This design was run with a modified .lib file in place of the original IHP SG13G2 PDK's. Gate delays, capacitances and power were changed (see the excerpt below), so these are not the results of the original IHP SG13G2. The PDK's .lef, .gds and wire RC files are unchanged.

$ cat src/rtl/gcd_pkg.sv
// Shared GCD types: operand width and engine state encoding.
// Used by the engine, the operand capture stage and the display driver.
package gcd_pkg;

  localparam int GCD_W = 5;

  typedef enum logic [1:0] {
    IDLE = 2'd0,
    CALC = 2'd1,
    DONE = 2'd2
  } state_t;

endpackage

$ cat src/rtl/gcd_step.sv
// One Euclid subtract-and-compare step; purely combinational, zero latency.
// No backpressure: outputs follow x/y directly.
module gcd_step #(
  parameter int W = 5
) (
  input  logic [W-1:0] x,
  input  logic [W-1:0] y,
  output logic [W-1:0] nx,
  output logic [W-1:0] ny,
  output logic         term,
  output logic [W-1:0] term_val
);

  always_comb begin
    term     = (y == '0) || (x == '0) || (x == y);
    // When y is zero the answer is x; when only x is zero it is y.
    term_val = (y == '0) ? x : ((x == '0) ? y : x);
    nx       = x;
    ny       = y;
    if (x > y) begin
      nx = x - y;
    end else begin
      ny = y - x;
    end
  end

endmodule

$ cat src/rtl/gcd_engine.sv
// Iterative subtract-and-compare GCD; optional GCD_ITER_CNT_EN adds a step counter.
// Latency 2 + S cycles (S = subtraction steps); start ignored unless IDLE, no queuing.
module gcd_engine
  import gcd_pkg::*;
#(
  parameter int WIDTH = GCD_W
) (
  input  logic             clk,
  input  logic             rst_n,
  input  logic             start,
  input  logic [WIDTH-1:0] a,
  input  logic [WIDTH-1:0] b,
  output logic             busy,
  output logic [WIDTH-1:0] res,
  output logic             res_rdy
`ifdef GCD_ITER_CNT_EN
  ,
  output logic [WIDTH:0]   iter_cnt
`endif
);

  state_t           state, state_nxt;
  logic [WIDTH-1:0] x, y, x_nxt, y_nxt, res_nxt;
  logic [WIDTH-1:0] nx, ny, term_val;
  logic             term;

  gcd_step #(.W(WIDTH)) u_step (
    .x        (x),
    .y        (y),
    .nx       (nx),
    .ny       (ny),
    .term     (term),
    .term_val (term_val)
  );

  always_ff @(posedge clk or negedge rst_n) begin
    if (!rst_n) begin
      state <= IDLE;
    end else begin
      state <= state_nxt;
    end
  end

  always_comb begin
    state_nxt = state;
    x_nxt     = x;
    y_nxt     = y;
    res_nxt   = res;
    case (state)
      IDLE: begin
        if (start) begin
          x_nxt     = a;
          y_nxt     = b;
          state_nxt = CALC;
        end
      end
      CALC: begin
        if (term) begin
          res_nxt   = term_val;
          state_nxt = DONE;
        end else begin
          x_nxt = nx;
          y_nxt = ny;
        end
      end
      DONE:    state_nxt = IDLE;
      default: state_nxt = IDLE;
    endcase
  end

  always_ff @(posedge clk or negedge rst_n) begin
    if (!rst_n) begin
      x   <= '0;
      y   <= '0;
      res <= '0;
    end else begin
      x   <= x_nxt;
      y   <= y_nxt;
      res <= res_nxt;
    end
  end

  // Pure state decodes keep busy/res_rdy free of input-to-output paths.
  assign busy    = (state == CALC);
  assign res_rdy = (state == DONE);

`ifdef GCD_ITER_CNT_EN
  always_ff @(posedge clk or negedge rst_n) begin
    if (!rst_n) begin
      iter_cnt <= '0;
    end else if ((state == IDLE) && start) begin
      iter_cnt <= '0;
    end else if ((state == CALC) && !term) begin
      iter_cnt <= iter_cnt + {{WIDTH{1'b0}}, 1'b1};
    end
  end
`endif

endmodule

$ cat config.mk
export PLATFORM = ihp-sg13g2
export DESIGN_NAME = gcd_engine
export DESIGN_NICKNAME = d
export VERILOG_FILES = /design/src/rtl/gcd_pkg.sv /design/src/rtl/gcd_step.sv /design/src/rtl/gcd_engine.sv
export SDC_FILE = /design/constraint.sdc
export NUM_CORES = 1
export LEC_CHECK = 0
export BUFFER_PORTS_ARGS = -buffer_cell sg13g2_buf_4
export CORE_AREA = 17 17 80 83
export DETAILED_ROUTE_END_ITERATION = 10
export DIE_AREA = 0 0 97 100
export LIB_FILES = /design/modified/sg13g2_stdcell_typ_1p20V_25C.lib
export PLACE_DENSITY = 0.92
export SLEW_MARGIN = 15
export SYNTH_ARGS = -nofsm -noshare
export SYNTH_HDL_FRONTEND = slang
export SYNTH_SLANG_ARGS = --single-unit
$ cat constraint.sdc
create_clock -name clk -period 4.1 [get_ports clk]
set_input_delay 0 -clock clk [delete_from_list [all_inputs] [get_ports clk]]
set_output_delay 0 -clock clk [all_outputs]
set_load 0.1 [all_outputs]
$ cat ihp-sg13g2_excerpts/config.mk
# Some lines of ihp-sg13g2/config.mk
# The design's config.mk overrides what is set with ?=.
export DONT_USE_CELLS += \
sg13g2_lgcp_1 \
sg13g2_sighold \
sg13g2_slgcp_1 \
sg13g2_dfrbp_2
export IO_PLACER_V ?= Metal2
export IO_PLACER_H ?= Metal3
export MIN_ROUTING_LAYER    ?= Metal2
export MAX_ROUTING_LAYER    ?= Metal5
$ cat ihp-sg13g2_excerpts/tech.lef
# Some lines of ihp-sg13g2/lef/sg13g2_tech.lef
LAYER Metal1
  TYPE ROUTING ;
  DIRECTION HORIZONTAL ;
  PITCH 0.42 ;
  WIDTH 0.16 ;
END Metal1
LAYER Metal2
  TYPE ROUTING ;
  DIRECTION VERTICAL ;
  PITCH 0.48 ;
  WIDTH 0.20 ;
END Metal2
LAYER Metal3
  TYPE ROUTING ;
  DIRECTION HORIZONTAL ;
  PITCH 0.42 ;
  WIDTH 0.20 ;
END Metal3
LAYER Metal4
  TYPE ROUTING ;
  DIRECTION VERTICAL ;
  PITCH 0.48 ;
  WIDTH 0.20 ;
END Metal4
LAYER Metal5
  TYPE ROUTING ;
  DIRECTION HORIZONTAL ;
  PITCH 0.42 ;
  WIDTH 0.20 ;
END Metal5
# Some lines of ihp-sg13g2/lef/sg13g2_stdcell.lef
SITE CoreSite
  CLASS CORE ;
  SIZE 0.48 BY 3.78 ;
END CoreSite
$ cat ihp-sg13g2_excerpts/setRC.tcl
# Some lines of ihp-sg13g2/setRC.tcl
# kohm/um and pF/um, for estimates until the routed wires are extracted.
set_layer_rc -layer Metal2 -resistance 2.53519E-03 -capacitance 1.69121E-04
set_layer_rc -layer Metal3 -resistance 1.54329E-03 -capacitance 1.82832E-04
set_layer_rc -layer Metal4 -resistance 6.31424E-04 -capacitance 1.66454E-04
set_layer_rc -layer Metal5 -resistance 6.84051E-04 -capacitance 8.57431E-05
set_wire_rc -signal -resistance 2.07259E-03 -capacitance 1.73072E-04
set_wire_rc -clock -resistance 2.48603E-03 -capacitance 1.44812E-04
$ cat ihp-sg13g2_excerpts/modified/cells.lib
/* modified .lib (not the original values) */
/* An excerpt, not the whole library; the values are the modified ones that the flow read. Cells:
   for some kinds of gate, the type with the most instances after synthesis of the first run. It
   also covers part of the worst setup path after layout of the first run. Delay tables are given
   for some arcs of that path, cut to the rows and columns near its slews and loads. Of an arc's
   conditions, only those that set its delay on the path are kept. Further tables are examples, with
   their first few index points only. Everything else is left out. */
/* /design/modified/sg13g2_stdcell_typ_1p20V_25C.lib (modified) */
library (sg13g2_stdcell_typ_1p20V_25C) {
  delay_model : table_lookup;
  capacitive_load_unit (1,pf);
  leakage_power_unit : "1pW";
  time_unit : "1ns";
  voltage_unit : "1V";
  input_threshold_pct_fall : 50;
  input_threshold_pct_rise : 50;
  nom_voltage : 1.2;
  output_threshold_pct_fall : 50;
  output_threshold_pct_rise : 50;
  slew_lower_threshold_pct_fall : 20;
  slew_lower_threshold_pct_rise : 20;
  slew_upper_threshold_pct_fall : 80;
  slew_upper_threshold_pct_rise : 80;
  power_lut_template (POWER_7x7ds1) {
    variable_1 : input_transition_time;
    variable_2 : total_output_net_capacitance;
  }
  lu_table_template (TIMING_DELAY_7x7ds1) {
    variable_1 : input_net_transition;
    variable_2 : total_output_net_capacitance;
  }
  power_lut_template (passive_POWER_7x1ds1) {
    variable_1 : input_transition_time;
  }
  cell (sg13g2_a21oi_1) {
    area : 9.072;
    cell_leakage_power : 149.965;
    pin (Y) {
      direction : "output";
      function : "!((A1*A2)+B1)";
      internal_power () {
        related_pin : "B1";
        rise_power (POWER_7x7ds1) {
          index_1 ("0.0186, 0.0966");
          index_2 ("0.001, 0.0234");
          values ( \
            "0.00246935, 0.00296204", \
            "0.0024039, 0.00268801" \
          );
        }
      }
    }
    pin (A1) {
      direction : "input";
      capacitance : 0.002381;
    }
    pin (A2) {
      direction : "input";
      capacitance : 0.0024091;
    }
    pin (B1) {
      direction : "input";
      capacitance : 0.00227385;
    }
  }
  cell (sg13g2_a221oi_1) {
    area : 14.5152;
    pin (Y) {
      direction : "output";
      function : "!((A1*A2)+(B1*B2)+C1)";
      timing () {
        related_pin : "A1";
        timing_sense : negative_unate;
        timing_type : combinational;
        when : "(A2 * B1 * !B2 * !C1)";
        cell_rise (TIMING_DELAY_7x7ds1) {
          index_1 ("0.0186, 0.0966, 0.174");
          index_2 ("0.001, 0.0234");
          values ( \
            "0.126012, 0.362673", \
            "0.159462, 0.398604", \
            "0.182677, 0.425689" \
          );
        }
      }
    }
    pin (A1) {
      direction : "input";
      capacitance : 0.00234357;
    }
    pin (A2) {
      direction : "input";
      capacitance : 0.00237195;
    }
    pin (B1) {
      direction : "input";
      capacitance : 0.00231038;
    }
    pin (B2) {
      direction : "input";
      capacitance : 0.00238627;
    }
    pin (C1) {
      direction : "input";
      capacitance : 0.00225616;
    }
  }
  cell (sg13g2_and2_1) {
    area : 9.072;
    cell_leakage_power : 272.468;
    pin (X) {
      direction : "output";
      function : "(A*B)";
      timing () {
        related_pin : "A";
        timing_sense : positive_unate;
        timing_type : combinational;
        cell_rise (TIMING_DELAY_7x7ds1) {
          index_1 ("0.0186, 0.0966, 0.174");
          index_2 ("0.001, 0.0234");
          values ( \
            "0.106739, 0.217482", \
            "0.158564, 0.270874", \
            "0.192574, 0.306214" \
          );
        }
      }
    }
    pin (A) {
      direction : "input";
      capacitance : 0.00266969;
    }
    pin (B) {
      direction : "input";
      capacitance : 0.00266293;
    }
  }
  cell (sg13g2_buf_1) {
    area : 7.2576;
    pin (X) {
      direction : "output";
      function : "A";
      timing () {
        related_pin : "A";
        timing_sense : positive_unate;
        timing_type : combinational;
        cell_rise (TIMING_DELAY_7x7ds1) {
          index_1 ("0.0186, 0.0966, 0.174");
          index_2 ("0.0234, 0.039");
          values ( \
            "0.177585, 0.244692", \
            "0.229811, 0.297027", \
            "0.263, 0.330088" \
          );
        }
      }
    }
    pin (A) {
      direction : "input";
      capacitance : 0.00160701;
    }
  }
  cell (sg13g2_buf_2) {
    area : 9.072;
    cell_leakage_power : 241.455;
    pin (X) {
      direction : "output";
      function : "A";
    }
    pin (A) {
      direction : "input";
      capacitance : 0.00185967;
    }
  }
  cell (sg13g2_dfrbpq_1) {
    area : 48.9888;
    cell_leakage_power : 724.933;
    pin (Q) {
      direction : "output";
      function : "IQ";
      timing () {
        related_pin : "CLK";
        timing_sense : non_unate;
        timing_type : rising_edge;
        cell_rise (TIMING_DELAY_7x7ds1) {
          index_1 ("0.0186, 0.0966");
          index_2 ("0.001, 0.0234, 0.039");
          values ( \
            "0.251662, 0.356705, 0.426444", \
            "0.312152, 0.41812, 0.488046" \
          );
        }
      }
    }
    pin (CLK) {
      direction : "input";
      capacitance : 0.00265889;
      internal_power () {
        rise_power (passive_POWER_7x1ds1) {
          index_1 ("0.0186, 0.0966");
          values ( \
            "0.0110468, 0.0106605" \
          );
        }
      }
    }
    pin (D) {
      direction : "input";
      capacitance : 0.00136284;
    }
    pin (RESET_B) {
      direction : "input";
      capacitance : 0.00488319;
    }
    ff (IQ,IQN) {
      clear : "RESET_B'";
      clocked_on : "CLK";
      next_state : "D";
    }
  }
  cell (sg13g2_inv_1) {
    area : 5.4432;
    cell_leakage_power : 71.1936;
    pin (Y) {
      direction : "output";
      function : "!(A)";
    }
    pin (A) {
      direction : "input";
      capacitance : 0.00298215;
    }
  }
  cell (sg13g2_inv_4) {
    area : 10.8864;
    pin (Y) {
      direction : "output";
      function : "!(A)";
      timing () {
        related_pin : "A";
        timing_sense : negative_unate;
        timing_type : combinational;
        cell_rise (TIMING_DELAY_7x7ds1) {
          index_1 ("0.0966, 0.174");
          index_2 ("0.001, 0.0936");
          values ( \
            "0.0391432, 0.159798", \
            "0.0478433, 0.202028" \
          );
        }
      }
    }
    pin (A) {
      direction : "input";
      capacitance : 0.0116699;
    }
  }
  cell (sg13g2_mux2_1) {
    area : 18.144;
    cell_leakage_power : 293.143;
    pin (X) {
      direction : "output";
      function : "(!S*A0)+(S*A1)";
      timing () {
        related_pin : "A0";
        timing_sense : positive_unate;
        timing_type : combinational;
        cell_rise (TIMING_DELAY_7x7ds1) {
          index_1 ("0.0186, 0.0966");
          index_2 ("0.001, 0.0234, 0.039");
          values ( \
            "0.0730967, 0.138437, 0.179507", \
            "0.105955, 0.171603, 0.212762" \
          );
        }
      }
    }
    pin (A0) {
      direction : "input";
      capacitance : 0.00208541;
    }
    pin (A1) {
      direction : "input";
      capacitance : 0.00216346;
    }
    pin (S) {
      direction : "input";
      capacitance : 0.00378773;
    }
  }
  cell (sg13g2_nand2_2) {
    area : 10.8864;
    pin (Y) {
      direction : "output";
      function : "!(A*B)";
      timing () {
        related_pin : "A";
        timing_sense : negative_unate;
        timing_type : combinational;
        cell_fall (TIMING_DELAY_7x7ds1) {
          index_1 ("0.0966, 0.174, 0.3294");
          index_2 ("0.001, 0.0468, 0.078");
          values ( \
            "0.0413646, 0.144402, 0.201612", \
            "0.0513905, 0.174967, 0.235686", \
            "0.0648852, 0.223054, 0.294036" \
          );
        }
      }
    }
    pin (A) {
      direction : "input";
      capacitance : 0.00559162;
    }
    pin (B) {
      direction : "input";
      capacitance : 0.00571313;
    }
  }
  cell (sg13g2_nand2b_1) {
    area : 9.072;
    cell_leakage_power : 300.966;
    pin (Y) {
      direction : "output";
      function : "!(!A_N*B)";
    }
    pin (A_N) {
      direction : "input";
      capacitance : 0.00224218;
    }
    pin (B) {
      direction : "input";
      capacitance : 0.00302537;
    }
  }
  cell (sg13g2_nor2_1) {
    area : 7.2576;
    cell_leakage_power : 199.846;
    pin (Y) {
      direction : "output";
      function : "!(A+B)";
    }
    pin (A) {
      direction : "input";
      capacitance : 0.00237173;
    }
    pin (B) {
      direction : "input";
      capacitance : 0.00227687;
    }
  }
  cell (sg13g2_nor2b_1) {
    area : 9.072;
    pin (Y) {
      direction : "output";
      function : "!(A+!B_N)";
      timing () {
        related_pin : "A";
        timing_sense : negative_unate;
        timing_type : combinational;
        cell_fall (TIMING_DELAY_7x7ds1) {
          index_1 ("0.0966, 0.174, 0.3294");
          index_2 ("0.001, 0.0234, 0.039");
          values ( \
            "0.0387713, 0.107809, 0.141555", \
            "0.0490332, 0.138735, 0.178356", \
            "0.0618834, 0.184994, 0.23606" \
          );
        }
      }
    }
    pin (A) {
      direction : "input";
      capacitance : 0.00228031;
    }
    pin (B_N) {
      direction : "input";
      capacitance : 0.00176743;
    }
  }
  cell (sg13g2_o21ai_1) {
    area : 9.072;
    cell_leakage_power : 173.497;
    pin (Y) {
      direction : "output";
      function : "!((A1+A2)*B1)";
      timing () {
        related_pin : "A1";
        timing_sense : negative_unate;
        timing_type : combinational;
        cell_rise (TIMING_DELAY_7x7ds1) {
          index_1 ("0.0186, 0.0966");
          index_2 ("0.001, 0.0234, 0.039");
          values ( \
            "0.0601573, 0.201264, 0.297886", \
            "0.0858135, 0.230429, 0.327305" \
          );
        }
      }
    }
    pin (A1) {
      direction : "input";
      capacitance : 0.00273096;
    }
    pin (A2) {
      direction : "input";
      capacitance : 0.00270589;
    }
    pin (B1) {
      direction : "input";
      capacitance : 0.0025998;
    }
  }
  cell (sg13g2_or2_1) {
    area : 9.072;
    cell_leakage_power : 158.555;
    pin (X) {
      direction : "output";
      function : "(A+B)";
      timing () {
        related_pin : "A";
        timing_sense : positive_unate;
        timing_type : combinational;
        cell_rise (TIMING_DELAY_7x7ds1) {
          index_1 ("0.0186, 0.0966");
          index_2 ("0.001, 0.0234");
          values ( \
            "0.0822954, 0.178618", \
            "0.136554, 0.233641" \
          );
        }
      }
    }
    pin (A) {
      direction : "input";
      capacitance : 0.00239469;
    }
    pin (B) {
      direction : "input";
      capacitance : 0.00222821;
    }
  }
  cell (sg13g2_xnor2_1) {
    area : 14.5152;
    cell_leakage_power : 385.639;
    pin (Y) {
      direction : "output";
      function : "!(A^B)";
      internal_power () {
        related_pin : "B";
        rise_power (POWER_7x7ds1) {
          index_1 ("0.0186, 0.0966");
          index_2 ("0.001, 0.0234");
          values ( \
            "0.00548872, 0.0054659", \
            "0.00525605, 0.00536483" \
          );
        }
      }
    }
    pin (A) {
      direction : "input";
      capacitance : 0.00511583;
    }
    pin (B) {
      direction : "input";
      capacitance : 0.00463036;
    }
  }
  cell (sg13g2_xor2_1) {
    area : 14.5152;
    pin (X) {
      direction : "output";
      function : "(A^B)";
      timing () {
        related_pin : "B";
        timing_sense : positive_unate;
        timing_type : combinational;
        when : "!A";
        cell_rise (TIMING_DELAY_7x7ds1) {
          index_1 ("0.174, 0.3294");
          index_2 ("0.001, 0.0234, 0.039");
          values ( \
            "0.133841, 0.271114, 0.365207", \
            "0.166849, 0.304459, 0.398776" \
          );
        }
      }
    }
    pin (A) {
      direction : "input";
      capacitance : 0.0052282;
    }
    pin (B) {
      direction : "input";
      capacitance : 0.00467341;
    }
  }
}
# results with the modified .lib
# Use of the excerpt's cells after synthesis of the first run
[synth_cell_usage]
columns = ["lib_cell", "count", "total_area_um2"]
rows = [
  ["a21oi_1", 20, 181.4],
  ["dfrbpq_1", 17, 832.8],
  ["nor2_1", 15, 108.9],
  ["o21ai_1", 13, 117.9],
  ["inv_1", 11, 59.9],
  ["xnor2_1", 9, 130.6],
  ["nand2b_1", 9, 81.6],
  ["nor2b_1", 8, 72.6],
  ["buf_2", 5, 45.4],
  ["a221oi_1", 4, 58.1],
  ["xor2_1", 3, 43.5],
  ["and2_1", 2, 18.1],
  ["or2_1", 2, 18.1],
  ["mux2_1", 1, 18.1],
  ["inv_4", 1, 10.9],
  ["nand2_2", 1, 10.9],
  ["buf_1", 1, 7.3],
  ["types not in the excerpt (12)", 37, 417.2],
  ["all cells", 159, 2233.4],
]

# Cell delays on the worst setup path of the routed design of the first run
# Extracted parasitics: loads include the wires, and delays are computed at the effective capacitance, not at the whole load.
[layout_launch]
path_type = "reg2reg"
launch_clock_arrival_ns = 0.2958
[layout_path_arcs]
columns = ["lib_cell", "pins", "edges", "input_wire_delay_ns", "input_transition_ns", "fanout", "load_pF", "cell_delay_ns", "t_out_ns"]
rows = [
  ["dfrbpq_1", "CLK -> Q", "rise -> rise", 0.0000, 0.0819, 3, 0.0144, 0.3640, 0.6599],
  ["buf_1", "A -> X", "rise -> rise", 0.0003, 0.1080, 8, 0.0383, 0.2984, 0.9586],
  ["xor2_1", "B -> X", "rise -> rise", 0.0007, 0.2485, 3, 0.0167, 0.2459, 1.2052],
  ["nor2b_1", "A -> Y", "rise -> fall", 0.0001, 0.1913, 2, 0.0089, 0.0834, 1.2887],
  ["a221oi_1", "A1 -> Y", "fall -> rise", 0.0001, 0.0582, 3, 0.0146, 0.2873, 1.5761],
  ["a21oi_2", "A2 -> Y", "rise -> fall", 0.0002, 0.2865, 5, 0.0314, 0.2340, 1.8103],
  ["inv_4", "A -> Y", "fall -> rise", 0.0005, 0.1632, 3, 0.0074, 0.0569, 1.8677],
  ["buf_1", "A -> X", "rise -> rise", 0.0001, 0.0478, 7, 0.0308, 0.2288, 2.0966],
  ["nand2_2", "A -> Y", "rise -> fall", 0.0005, 0.2024, 3, 0.0137, 0.0899, 2.1870],
  ["a221oi_1", "B1 -> Y", "fall -> rise", 0.0001, 0.0670, 1, 0.0020, 0.1425, 2.3296],
]
[layout_capture]
arrival_ns = 2.3296
required_ns = 4.1777
setup_slack_ns = 1.8480

# results with the modified .lib
==> impl_metrics.csv, run 1 <==
group,metric,value,unit
detailed_routing,dr_wl_metal3,1890,microns
floorplanning,core,3770,sq um
job,drv_cap,0,
detailed_routing,drc,0,
clock_network,cts_root_buf,"buf_2",
final_layout,regArea,833,sq um
sta,worstMarginPinSlew,0.348,ns
clock_network,clk_latency,0.31,ns
logic_synthesis,yosysSeqAreaShare,0.373,
grt,grt_pass1_vias,1253,
grt,grt_pass1_wl,7860,microns
sta,slew_viol_final,0,
logic_synthesis,ys_warn_count,1,
sta,hold_violations,0,
clock_network,cts-buffers-inserted,5,
detailed_routing,ant_nets,0,
final_layout,instances_no_fill,193,
floorplanning,fp.dieW,97,microns
sta,rsz0062_at_grt,"no",
detailed_routing,viasPerCell,6.50,
floorplanning,start_util,0.592,
place,dp_hpwl,3640,microns
final_layout,antenna_cells,0,
clock_network,cts_tree,"done",
clock_network,ctsResizeCount,0,
logic_synthesis,syn_avg_cell_area,14.0,sq um
logic_synthesis,synthTopCellsByArea,"dfrbpq_1 37%, a21oi_1 8.1%, xnor2_1 5.8%, o21ai_1 5.3%, nor2_1 4.9%",
clock_network,clock_sinks,17,
hold_path,min_path_type,"in2reg",
detailed_routing,top_layer_used,"Metal4",
logic_synthesis,synth_flop_cell,"dfrbpq_1",
sta,final.period_utilization,0.549,
place,io_buffers,19,
critical_path,cp-end-kind,"register",
final_layout,multi_input_area,1190,sq um
clock_network,clockBufferDepth,2,
grt,grt_overflow,0,
logic_synthesis,netlist.area_leader.share,0.373,
critical_path,required,4.18,ns
grt,antenna_found_initial,0,
sta,fmax,444,MHz
critical_path,cp_max_fo,8,
sta,tns,0,ns
status,status,"finished clean",
sta,hold_ws,0.0453,ns
detailed_routing,wl_per_cell,25.0,microns
logic_synthesis,synth_area,2230,sq um
detailed_routing,wl_metal2,2670,microns
floorplanning,n_tap_cell,0,
clock_network,postCtsSetupBuffers,0,
logic_synthesis,synth.most_common_cell,"a21oi_1",
logic_synthesis,synth_common_cells,"20 x a21oi_1, 17 x dfrbpq_1, 15 x nor2_1, 13 x o21ai_1, 11 x inv_1",
critical_path,critPathLaunchType,"register",
final_layout,syn_to_final_growth,19.8,%
floorplanning,rows,16,
logic_synthesis,synth_cell_types,29,
place,dp.cells,175,
clock_network,cts_max_level,2,
logic_synthesis,syn_inst,159,
floorplanning,io_pins,20,
final_layout,fin_util,0.709,
floorplanning,die_h,100,microns
final_layout,final_nets,205,
critical_path,arrival,2.33,ns
grt,grt_use_total,0.0759,
detailed_routing,vias,1254,
sta,clock_skew,0.0215,ns
detailed_routing,routed-wl-metal4,265,microns
final_layout,fill_cells,179,
critical_path,rrSetupSlack,1.85,ns
clock_network,clk_pin_slew,0.10,ns
detailed_routing,drt-initial-drc-count,152,
final_layout,drive_gt1_frac,0.161,
sta,setup_viol,0,
sta,drv_fanout,0,
sta,period_minus_slack,2.25,ns
detailed_routing,wirelength,4820,microns
critical_path,crit_type,"reg2reg",
grt,grt_start_max_net_pins,9,
logic_synthesis,ys_seq_elements,17,
place,place.gp.congestion,0.506,
logic_synthesis,yosys.area.top_type,"dfrbpq_1",
detailed_routing,firstDrtPassIters,4,
floorplanning,fp.dieArea,9700,sq um
logic_synthesis,synth_nets,172,
sta,slew_headroom,0.861,
-- what timing repair did --
action | in CTS | in global routing
hold endpoints to repair | 12 | 0
setup endpoints to repair | 0 | 0
hold buffers | 10 | 0
-- flip-flops by register name, indices dropped and copies added, names as in the netlist --
register,flops
res,5
state,2
x,5
y,5
-- metrics by stage --
stage	area (sq um)	setup WS, ns
final	2680	1.85
after global routing	2680	1.60
after CTS	2680	1.90
after detailed placement	2420	1.94
after global placement	2420	1.98
after floorplan	2230	2.33
-- critical path: stages (launching register included) --
cell and delay, ns:
dfrbpq_1 0.36, buf_1 0.30, xor2_1 0.25, nor2b_1 0.08
a221oi_1 0.29, a21oi_2 0.23, inv_4 0.06, buf_1 0.23
nand2_2 0.09, a221oi_1 0.14
-- final timing paths --
| kind | from | end | cells past startpoint |
|---|---|---|---|
| max in group asynchronous | rst_n | x[4] | 4 |
| hold / removal | a[0] | x[0] | 4 |
| min in group asynchronous | rst_n | y[1] | 2 |
| setup reg to reg | x[2] | y[3] | 9 |
| setup / recovery | x[2] | y[3] | 9 |
| hold reg to reg | res[0] | res[0] | 2 |
-- routing by layer --
metal | up-vias | track usage
Metal1 | 622 | -
Metal2 | 576 | 0.219
Metal3 | 56 | 0.101
Metal4 | 0 | 0.00160
Metal5 | - | 0
-- cell families after synthesis --
logic type | synth area share
simple gates | 0.240
compound gates | 0.205
buf+inv | 0.0959
flops | 0.373
xor+xnor | 0.0780
mux | 0.00812
-- final cells by class --
class / count / share of cell area
multi-input cells: 119 / 0.443
flip-flops and latches: 17 / 0.311
repair buffers: 37 / 0.186
clock buffers: 8 / 0.0332
inverters: 12 / 0.0264
-- cells in the final DEF (no fill, tap or decap), drive strengths merged --
master,instances
dfrbpq,17
o21ai,13
a21oi,22
nor3,1
nand2b,9
or2,2
nand4,6
and4,1
xnor2,9
or3,1
dlygate4sd3,10
a22oi,3
xor2,3
nand2,9
nor2,15
buf,35
a221oi,4
inv,12
and2,2
nand3,5
mux2,1
nor2b,8
a21o,3
nor4,2
Power of run 1 is not shown: default switching activity piles up to over one toggle a cycle in this logic, so the estimate is an artifact.
==> run 2: changes to the inputs <==
CORE_AREA = default   (was 17 17 80 83)
CORE_MARGIN = 17   (was default)
CORE_UTILIZATION = 57   (was default)
DIE_AREA = default   (was 0 0 97 100)
PLACE_DENSITY = 0.91   (was 0.92)
clock period = 2.1 ns   (was 4.1 ns; I/O delays follow)
# results with the modified .lib
==> run 2 against run 1 <==
Die area decreased by 3.8%. Setup slack got worse by 1.7 ns. Largest cell class unchanged. First-iteration DRC count grew 3.9%. Non-clock buffer count up 2.
==> impl_metrics.csv, run 2 (synthesis results as in run 1) <==
group,metric,value,unit
clock_network,cts-buffers-inserted,5,
clock_network,clock_sinks,17,
clock_network,cts_root_buf,"buf_2",
detailed_routing,vias,1264,
clock_network,clk_pin_slew,0.08,ns
detailed_routing,firstDrtPassIters,4,
critical_path,crit_type,"reg2reg",
sta,tns,0,ns
sta,final.period_utilization,0.929,
place,io_buffers,19,
sta,setup_viol,0,
status,status,"finished clean",
floorplanning,start_util,0.596,
sta,slew_headroom,0.871,
critical_path,ff2ff_path_depth,8,
floorplanning,io_pins,20,
hold_path,hold_depth,4,
sta,fmax,513,MHz
grt,grt_start_max_net_pins,9,
sta,hold_violations,0,
detailed_routing,wl_per_cell,23.5,microns
clock_network,cts_tree,"done",
place,place.gp.congestion,0.479,
detailed_routing,ant_nets,0,
job,drv_cap,0,
sta,rsz0062_at_grt,"no",
critical_path,required,2.20,ns
critical_path,rr_endpoint,"y[0]",
grt,grt_pass1_wl,7390,microns
grt,grt_overflow,0,
final_layout,final_common_cell,"buf_4",
clock_network,cts_max_level,2,
grt,grt_pass1_vias,1220,
critical_path,r2r-start,"x[3]",
critical_path,rrSetupSlack,0.15,ns
floorplanning,core,3740,sq um
sta,worstMarginPinSlew,0.324,ns
critical_path,cp_max_fo,7,
sta,clock_skew,0.00751,ns
floorplanning,rows,16,
detailed_routing,viasPerCell,6.48,
clock_network,clk_latency,0.30,ns
sta,slew_viol_final,0,
grt,antenna_found_initial,0,
hold_path,min_from,"a[0]",
final_layout,antenna_cells,0,
critical_path,arrival,2.05,ns
place,dp_hpwl,3600,microns
hold_path,min_path_type,"in2reg",
sta,drv_fanout,0,
floorplanning,die_h,96.6,microns
final_layout,drive_gt1_frac,0.179,
floorplanning,fp.dieArea,9330,sq um
detailed_routing,drc,0,
clock_network,clockBufferDepth,2,
final_layout,largestRegisters,"res x5, x x5, y x5",
final_layout,final_cell_mix,"22 x buf_4, 20 x a21oi_1, 14 x nor2_1, 14 x dfrbpq_1, 13 x o21ai_1",
sta,period_minus_slack,1.95,ns
final_layout,fill_cells,164,
grt,grt_use_total,0.0731,
detailed_routing,wirelength,4580,microns
floorplanning,n_tap_cell,0,
final_layout,syn_to_final_growth,20.9,%
clock_network,postCtsSetupBuffers,0,
hold_path,hold_path_end,"x[0]",
critical_path,cp-end-kind,"register",
floorplanning,fp.dieW,96.6,microns
critical_path,critPathLaunchType,"register",
detailed_routing,drt-initial-drc-count,158,
final_layout,final_nets,207,
[run 2: cell count changes in the layout (fill, tap and decap cells not counted), sizes merged]
cell | before | now
buf | 35 | 37
[run 2: through the flow]
stage	utilization	instances	setup WS, ns	hold slack (ns)	area (sq um)
floorplan	-	159	0.327	0.147	2230
global placement	0.651	177	0.305	0.271	2440
detailed placement	0.651	177	0.176	0.271	2440
CTS	0.714	194	0.112	0.0214	2670
global route	0.721	195	0.0123	0.0119	2700
finish	0.721	195	0.149	0.0379	2700
[run 2: timing repair]
| item | 4_1_cts | 5_1_grt |
|---|---|---|
| hold buffers | 9 | 1 |
| gates resized for setup | 0 | 4 |
| hold endpoints to repair | 9 | 6 |
| setup endpoints to repair | 0 | 4 |
[run 2: layer usage]
| layer | track usage | routed length, microns |
|---|---|---|
| Metal5 | 0 | 3 |
| Metal4 | 0 | 229 |
| Metal3 | 0.108 | 2040 |
| Metal2 | 0.196 | 2300 |
[run 2: critical path, cell delays in order, from the launching register on]
cell and delay [ns]:
dfrbpq_2 0.39, xnor2_1 0.22, and4_1 0.35, nand2_1 0.08
nand3_1 0.10, buf_1 0.24, and2_1 0.22, a22oi_1 0.07
o21ai_1 0.08
[run 2: how the worst max path moves through the flow]
stage	startpoint	endpoint
floorplan	state[0]	x[3]
CTS	x[3]	y[0]
global placement	y[3]	x[4]
global route	x[4]	y[0]
detailed placement	x[3]	y[0]
finish	x[3]	y[0]
[run 2: cell type report]
cell class	instances	area [sq um]	share of cell area
sequential	17	838	0.310
clock buffer	8	88.9	0.0329
multi-input combinational	119	1190	0.441
timing repair buffer	39	512	0.190
inverter	12	70.8	0.0262
Power of run 2 is left out for the same reason.
==> run 3: changes to the inputs <==
BUFFER_PORTS_ARGS = -buffer_cell sg13g2_buf_2   (was -buffer_cell sg13g2_buf_4)
CORE_UTILIZATION = 58   (was 57)
PLACE_DENSITY = 0.92   (was 0.91)
SYNTH_HIERARCHICAL = 1   (was default)
# results with the modified .lib
==> run 3 against run 2 <==
Die area rose by 0.44%. Utilization rose by 0.41 points. Final area rose by 1.3%. Non-clock buffer count rose by 13. Setup slack improved by 0.056 ns. Via count fell by 15%. Area after synthesis rose by 2.4%. Clock skew rose by 0.0039 ns. Cell count fell by 8.2%. Critical endpoint is now y[1].
==> impl_metrics.csv, run 3 <==
group,metric,value,unit
status,status,"finished clean",
clock_network,cts_max_level,2,
sta,clock_skew,0.0114,ns
logic_synthesis,yosys.area.top_type,"dfrbpq_1",
place,dp.cells,153,
clock_network,cts-buffers-inserted,5,
logic_synthesis,ys_seq_elements,17,
critical_path,cp-end-kind,"register",
clock_network,clk_pin_slew,0.08,ns
grt,grt_overflow,0,
final_layout,instances_no_fill,179,
detailed_routing,dr_wl_metal3,1640,microns
floorplanning,die_h,96.8,microns
logic_synthesis,synth_flop_cell,"dfrbpq_1",
floorplanning,io_pins,20,
critical_path,arrival,2.03,ns
floorplanning,n_tap_cell,0,
detailed_routing,routed-wl-metal4,243,microns
logic_synthesis,yosysSeqAreaShare,0.364,
sta,fmax,528,MHz
clock_network,clock_sinks,17,
critical_path,rrSetupSlack,0.20,ns
logic_synthesis,synth_cell_types,26,
grt,grt_pass1_vias,1050,
logic_synthesis,synthTopCellsByArea,"dfrbpq_1 36%, mux2_1 20%, xnor2_1 7.6%, buf_8 6.2%, nor2b_1 4.0%",
grt,grt_pass1_wl,6490,microns
critical_path,required,2.23,ns
job,drv_cap,0,
sta,slew_headroom,0.860,
sta,setup_viol,0,
sta,final.period_utilization,0.903,
hold_path,min_path_type,"in2reg",
sta,tns,0,ns
detailed_routing,wl_metal2,2120,microns
place,dp_hpwl,2990,microns
critical_path,critPathMaxStageDelay,0.37,ns
detailed_routing,wl_per_cell,22.4,microns
floorplanning,fp.dieArea,9370,sq um
critical_path,path_cells,"nor2b_2 -> a221oi_1 -> or2_1 -> a221oi_1 -> buf_8 -> nor2_2 -> xor2_1 -> mux2_1 -> mux2_1",
sta,drv_fanout,0,
detailed_routing,ant_nets,0,
floorplanning,fp.dieW,96.8,microns
logic_synthesis,synth_nets,140,
sta,period_minus_slack,1.90,ns
detailed_routing,drt-initial-drc-count,135,
critical_path,crit_slowest_cell,"dfrbpq_2",
logic_synthesis,netlist.area_leader.share,0.364,
clock_network,cts_root_buf,"buf_2",
logic_synthesis,ys_warn_count,4,
clock_network,clk_latency,0.31,ns
critical_path,critPathLaunchType,"register",
detailed_routing,drc,0,
critical_path,crit_type,"reg2reg",
final_layout,drive_gt1_frac,0.235,
sta,hold_violations,0,
grt,grt_use_total,0.0656,
sta,slew_viol_final,0,
final_layout,final_cell_mix,"25 x mux2_1, 25 x buf_2, 21 x buf_1",
grt,antenna_found_initial,0,
final_layout,fill_cells,176,
floorplanning,rows,16,
logic_synthesis,syn_avg_cell_area,18.0,sq um
logic_synthesis,synth.most_common_cell,"mux2_1",
final_layout,syn_to_final_growth,19.6,%
final_layout,largestRegisters,"res x5, x x5, y x5",
detailed_routing,vias,1080,
logic_synthesis,synth_common_cells,"25 x mux2_1, 17 x dfrbpq_1, 12 x xnor2_1, 10 x nor2b_1",
floorplanning,core,3770,sq um
place,io_buffers,19,
place,place.gp.congestion,0.492,
detailed_routing,firstDrtPassIters,4,
detailed_routing,viasPerCell,6.03,
sta,worstMarginPinSlew,0.350,ns
final_layout,final_nets,191,
sta,rsz0062_at_grt,"no",
logic_synthesis,synth_area,2290,sq um
clock_network,cts_tree,"done",
clock_network,clockBufferDepth,2,
final_layout,regArea,842,sq um
final_layout,antenna_cells,0,
final_layout,multi_input_area,1260,sq um
detailed_routing,wirelength,4000,microns
critical_path,cp_max_fo,7,
logic_synthesis,syn_inst,127,
grt,grt_start_max_net_pins,9,
floorplanning,start_util,0.606,
sta,hold_ws,0.0565,ns
run 3: final timing paths:
check                        from  depth (start not counted)  endpoint
min                          b[1]                          3      y[1]
min reg2reg                res[0]                          1    res[0]
max                          x[1]                          9      y[1]
max in group asynchronous   rst_n                          3      y[2]
max reg2reg                  x[1]                          9      y[1]
min in group asynchronous   rst_n                          2  state[0]
run 3: logic make-up after synthesis:
logic type | Yosys count | synth area share
AND/OR/NAND/NOR | 39 | 0.167
buffers and inverters | 13 | 0.0864
flip-flops | 17 | 0.364
XOR/XNOR | 15 | 0.0952
AO/OA/AOI/OAI | 18 | 0.0896
multiplexers | 25 | 0.198
run 3: worst max-delay path, delay by kind of cell (launching register included):
family | cells | cell delay [ns]
AND/OR/NAND/NOR | 3 | 0.40
flip-flops | 1 | 0.37
AO/OA/AOI/OAI | 2 | 0.37
buffers and inverters | 1 | 0.24
multiplexers | 2 | 0.24
XOR/XNOR | 1 | 0.10
run 3: metrics by stage:
stage | area, sq um | utilization | setup slack, ns
3_5_place_dp | 2400 | 0.636 | 0.134
5_1_grt | 2740 | 0.725 | 0.0136
2_1_floorplan | 2290 | - | 0.375
3_3_place_gp | 2400 | 0.636 | 0.193
4_1_cts | 2600 | 0.690 | 0.0847
6_report | 2740 | 0.725 | 0.205
run 3: cell type report:
type	count	share of cell area
clock buffers	8	0.0325
inverters	5	0.00995
multi-input cells	97	0.460
flip-flops and latches	17	0.308
repair buffers	52	0.190
run 3: per-layer routing:
metal,vias up,track usage,part of all wire
Metal3,48,0.0973,0.41
Metal2,482,0.176,0.53
Metal5,-,0,0
Metal4,0,0,0.061
Metal1,550,-,-
run 3: repair_timing:
| item | in CTS | in global routing |
|---|---|---|
| endpoints found under the setup margin | 0 | 10 |
| hold buffers | 7 | 3 |
| gates resized for setup | 0 | 8 |
| hold endpoints to repair | 8 | 3 |
| setup buffers | 0 | 8 |
Power of run 3 is left out for the same reason.
